File: config.mk
export PLATFORM = ihp-sg13g2
export DESIGN_NAME = trap_ctrl
export DESIGN_NICKNAME = d
export VERILOG_FILES = /design/src/rtl/trap_ctrl.sv
export SDC_FILE = /design/constraint.sdc
export NUM_CORES = 1
export LEC_CHECK = 0
export ABC_AREA = 1
export CAP_MARGIN = 20
export CORE_AREA = 20 20 216 219
export CTS_BUF_LIST = sg13g2_buf_2 sg13g2_buf_4 sg13g2_buf_8
export DETAILED_ROUTE_END_ITERATION = 8
export DIE_AREA = 0 0 236 239
export DONT_BUFFER_PORTS = 1
export PLACE_DENSITY = 0.8
export SLEW_MARGIN = 5
export SYNTH_ARGS = -nofsm -noshare
export SYNTH_HDL_FRONTEND = slang
export SYNTH_SLANG_ARGS = --single-unit
File: constraint.sdc
create_clock -name clk -period 2.6 [get_ports clk]
set_input_delay 0.13 -clock clk [delete_from_list [all_inputs] [get_ports clk]]
set_output_delay 0.13 -clock clk [all_outputs]
set_load 0.05 [all_outputs]
File: src/rtl/trap_ctrl.sv
// Machine-mode trap sequencer: squashes the committing instruction on a trap, interrupt or mret.
// It then writes the trap CSRs and offers a valid/ready PC redirect to fetch.
module trap_ctrl (
  input  logic        clk,
  input  logic        rst,
  input  logic        commit_valid,
  input  logic [63:0] commit_pc,
  input  logic [31:0] commit_inst,
  input  logic        is_ecall,
  input  logic        is_ebreak,
  input  logic        is_mret,
  input  logic        is_illegal,
  input  logic        timer_irq,
  input  logic [63:0] mstatus_rd_data,
  input  logic [63:0] mie_rd_data,
  input  logic [63:0] mtvec_rd_data,
  input  logic [63:0] mepc_rd_data,
  output logic        excp_enter,
  output logic        excp_exit,
  output logic [63:0] mstatus_wr_data,
  output logic [63:0] mepc_wr_data,
  output logic [63:0] mcause_wr_data,
  output logic [63:0] mtval_wr_data,
  output logic        flush,
  output logic        stall,
  output logic        redirect_valid,
  output logic [63:0] redirect_pc,
  input  logic        redirect_ready
);

  typedef enum logic [1:0] {IDLE, ENTER, EXIT, REDIRECT} state_t;

  state_t      state, state_nxt;
  logic [63:0] epc_q, cause_q, tval_q, target_q;
  logic [63:0] cause_nxt, tval_nxt, target_nxt, base;
  logic        irq, req, accept;

  // Only the MTIE bit of mie is consulted.
  logic unused_mie_bits;
  assign unused_mie_bits = ^{mie_rd_data[63:8], mie_rd_data[6:0]};

  assign irq    = timer_irq & mie_rd_data[7] & mstatus_rd_data[3];
  assign req    = irq | is_illegal | is_ebreak | is_ecall | is_mret;
  assign accept = (state == IDLE) & commit_valid & req & ~rst;
  assign base   = {mtvec_rd_data[63:2], 2'b00};

  always_comb begin
    cause_nxt = 64'd0;
    tval_nxt  = 64'd0;
    if (irq) begin
      cause_nxt = 64'h8000_0000_0000_0007;
    end else if (is_illegal) begin
      cause_nxt = 64'd2;
      tval_nxt  = {32'd0, commit_inst};
    end else if (is_ebreak) begin
      cause_nxt = 64'd3;
      tval_nxt  = commit_pc;
    end else if (is_ecall) begin
      cause_nxt = 64'd11;
    end
  end

  always_comb begin
    state_nxt       = state;
    target_nxt      = target_q;
    flush           = 1'b0;
    stall           = 1'b0;
    excp_enter      = 1'b0;
    excp_exit       = 1'b0;
    mstatus_wr_data = 64'd0;
    mepc_wr_data    = 64'd0;
    mcause_wr_data  = 64'd0;
    mtval_wr_data   = 64'd0;
    redirect_valid  = 1'b0;
    redirect_pc     = 64'd0;
    case (state)
      IDLE: begin
        if (accept) begin
          flush = 1'b1;
          // mret is lowest priority, so it only wins when nothing else is pending.
          state_nxt = (irq | is_illegal | is_ebreak | is_ecall) ? ENTER : EXIT;
        end
      end
      ENTER: begin
        stall               = 1'b1;
        excp_enter          = 1'b1;
        mepc_wr_data        = epc_q;
        mcause_wr_data      = cause_q;
        mtval_wr_data       = tval_q;
        mstatus_wr_data     = mstatus_rd_data;
        mstatus_wr_data[7]  = mstatus_rd_data[3];
        mstatus_wr_data[3]  = 1'b0;
        mstatus_wr_data[12:11] = 2'b11;
        if (mtvec_rd_data[1:0] == 2'b01 && cause_q[63])
          target_nxt = base + {56'd0, cause_q[5:0], 2'b00};
        else
          target_nxt = base;
        state_nxt = REDIRECT;
      end
      EXIT: begin
        stall               = 1'b1;
        excp_exit           = 1'b1;
        mstatus_wr_data     = mstatus_rd_data;
        mstatus_wr_data[3]  = mstatus_rd_data[7];
        mstatus_wr_data[7]  = 1'b1;
        mstatus_wr_data[12:11] = 2'b11;
        target_nxt          = mepc_rd_data;
        state_nxt           = REDIRECT;
      end
      REDIRECT: begin
        stall          = 1'b1;
        redirect_valid = 1'b1;
        redirect_pc    = target_q;
        if (redirect_ready)
          state_nxt = IDLE;
      end
      default: state_nxt = IDLE;
    endcase
  end

  always_ff @(posedge clk) begin
    if (rst) begin
      state    <= IDLE;
      epc_q    <= 64'd0;
      cause_q  <= 64'd0;
      tval_q   <= 64'd0;
      target_q <= 64'd0;
    end else begin
      state    <= state_nxt;
      target_q <= target_nxt;
      if (accept) begin
        epc_q   <= commit_pc;
        cause_q <= cause_nxt;
        tval_q  <= tval_nxt;
      end
    end
  end

endmodule

==> impl_metrics.json <==
{
  "rows": 51,
  "whs_ps": 22.9,
  "fin_tns_setup_ps": 0,
  "synthTopCellsByArea": "dfrbpq_1 44%, a21oi_1 9.7%, nor2b_1 7.8%",
  "violations": "max-fanout violations",
  "wl_per_cell_um": 33.8,
  "root_buffer": "buf_8",
  "drv_fanout": 1,
  "grt_max_degree": 132,
  "grt_pass1_vias": 13200,
  "slowest_delay_ps": 390,
  "wirelength_mm": 76.4,
  "drtAntennaViolNets": 0,
  "yosysMostFrequentCell": "a21oi_1",
  "grt_remaining_overflow": 0,
  "nFillCells": 1540,
  "numCtsBuffers": 49,
  "cts.clk_slew.worst_paths_ps": 30,
  "antenna_cells": 0,
  "synth_flop_cell": "dfrbpq_1",
  "worstPathArrival_ps": 2450,
  "slew_headroom_pct": 73.9,
  "finalSetupViolCount": 0,
  "p_per_area_nw_per_um2": 311,
  "rsz0062_at_grt": "no",
  "cp-start-kind": "flip-flop",
  "syn2layout_area_growth_pct": 30.3,
  "metal4_usage_pct": 2.74,
  "drcViolationCount": 0,
  "critPathMaxFanout": 8,
  "slew_violations": 0,
  "grt_pass1_wl_mm": 105,
  "worst_pin_slew_ps": 654,
  "required_ps": 2780,
  "fin_crit_sh_pct": 87.3,
  "post-route-min-period_ps": 2270,
  "synth_area_um2": 22200,
  "grt-busiest-layer": "Metal2",
  "hold_path_class": "primary input to flip-flop",
  "cts_tree": "built",
  "endpoint_kind": "flip-flop",
  "synth_top_area_share_pct": 43.8,
  "vias": 14300,
  "io_pins": 686,
  "worstPathCellList": "nand3b_1, inv_2, nand4_1, buf_1, nor3_2, nand4_1, nor3_2, nand4_1, nand2_1, nand3_1, a21oi_1",
  "post-route-util_pct": 76.5,
  "status": "finished, violations left",
  "die_h_um": 239,
  "tapCellCount": 0,
  "final-hold-violation-count": 0,
  "place_hpwl_mm": 54.2,
  "gp_congestion": 0.634,
  "drv_cap": 0,
  "p_leak_nw": 767,
  "crit_slowest_cell": "nand4_1",
  "track_usage_pct": 16.4,
  "synth_warnings": 1,
  "finalPower_mw": 8.98,
  "post_synth_num_cell_types": 36,
  "grt_use_metal2_pct": 40.8,
  "antenna_found_initial": 0,
  "clock_sinks": 198,
  "drt-pass1-iter-count": 5,
  "drive_above_1_share_pct": 7.30,
  "ys_seq_elements": 198,
  "fmax_mhz": 441,
  "critPathKind": "flip-flop to flip-flop",
  "ys_seq_area_share_pct": 43.8,
  "dieArea_um2": 56400,
  "clockBufferDepth": 3,
  "die_x_um": 236,
  "crit_top_cell": "nand4_1",
  "syn_avg_cell_area_um2": 13.3,
  "coreArea_um2": 37800,
  "io_buffer_count": 0,
  "drt_iter0_markers": 1544,
  "clk_latency_ps": 310,
  "viasPerCell": 6.31,
  "yosys-top-cells-count": "238 x a21oi_1, 217 x nand2_1, 198 x dfrbpq_1, 190 x nor2b_1, 174 x buf_1",
  "metal3_usage_pct": 23.9,
  "start_util_pct": 58.7,
  "synthCells": 1666,
  "htreeDepth": 5,
  "fin_nets": 2618,
  "post_cts.repair.setup_buffers": 0,
  "peakVddDrop_mv": 4.89,
  "fin_skew_ps": 12.6,
  "synth_top_area_cell": "dfrbpq_1"
}
worst max-delay path: cells and delay by family, from the launching register on:
family	cells	cell delay [ps]
simple gates	8	1550
buf+inv	2	300
flops	1	210
compound gates	1	90
cells in the final DEF, fill, tap and decap left out, types with 65 or more instances in the layout:
| cell type | instances |
|---|---|
| inv_1 | 152 |
| o21ai_1 | 99 |
| buf_1 | 238 |
| a21oi_1 | 238 |
| nand2_1 | 217 |
| tiehi | 198 |
| buf_8 | 65 |
| dlygate4sd3_1 | 134 |
| dfrbpq_1 | 198 |
| nor2_1 | 105 |
| nor2b_1 | 190 |
| nand3_1 | 97 |
kinds of logic (layout without fill, tap and decap cells):
| kind of cell | after synthesis | count (layout) | share of synthesized area (%) |
|---|---|---|---|
| xor+xnor | 29 | 29 | 1.90 |
| flops | 198 | 198 | 43.8 |
| other cells | 2 | 257 | 0.0655 |
| simple gates | 699 | 699 | 26.6 |
| compound gates | 407 | 407 | 17.4 |
| buf+inv | 331 | 671 | 10.2 |
flip-flops by register name, summed over array words and instances, names as in the netlist:
signal	cells
epc_q	64
target_q	64
tval_q	64
cause_q	4
state	2
power breakdown:
part,switching (mW),total (mW),internal [mW]
clock,0.914,2.30,1.39
sequential,0.102,4.66,4.56
combinational,1.40,2.02,0.614
worst paths after layout:
| check | start | to | slack [ps] | cells past startpoint |
|---|---|---|---|---|
| worst max-delay path | cause_q[2] | target_q[62] | 330 | 11 |
| worst min-delay path | is_ecall | cause_q[0] | 20 | 2 |
| worst max register to register | cause_q[2] | target_q[62] | 330 | 11 |
| worst min register to register | epc_q[27] | epc_q[27] | 290 | 2 |
repair_timing:
action                    CTS  global route
gates resized for setup     0             0
hold buffers              130             4
hold endpoints to repair  166             4
per-stage QoR:
stage | cells | cell area [µm²] | setup WS (ps)
after global placement | 2050 | 25300 | 534
after floorplan | 1921 | 24000 | 979
final | 2261 | 28900 | 331
after global routing | 2261 | 28900 | 138
after detailed placement | 2050 | 25300 | 466
after CTS | 2235 | 28600 | 215
layout make-up:
type	count	area, µm²	area share, %
tie	257	1870	6.46
inverter	148	809	2.80
multi-input combinational	1135	10200	35.2
sequential	198	9700	33.6
clock buffer	49	1160	4.00
clock inverter	6	32.7	0.113
timing repair buffer	468	5130	17.8
per-layer routing:
metal,wire length [µm],vias to the layer above
Metal1,-,6488
Metal2,35100,6623
Metal3,32000,1139
Metal4,9100,20
Metal5,139,-
Note: power is estimated with default switching activity, not from simulation.
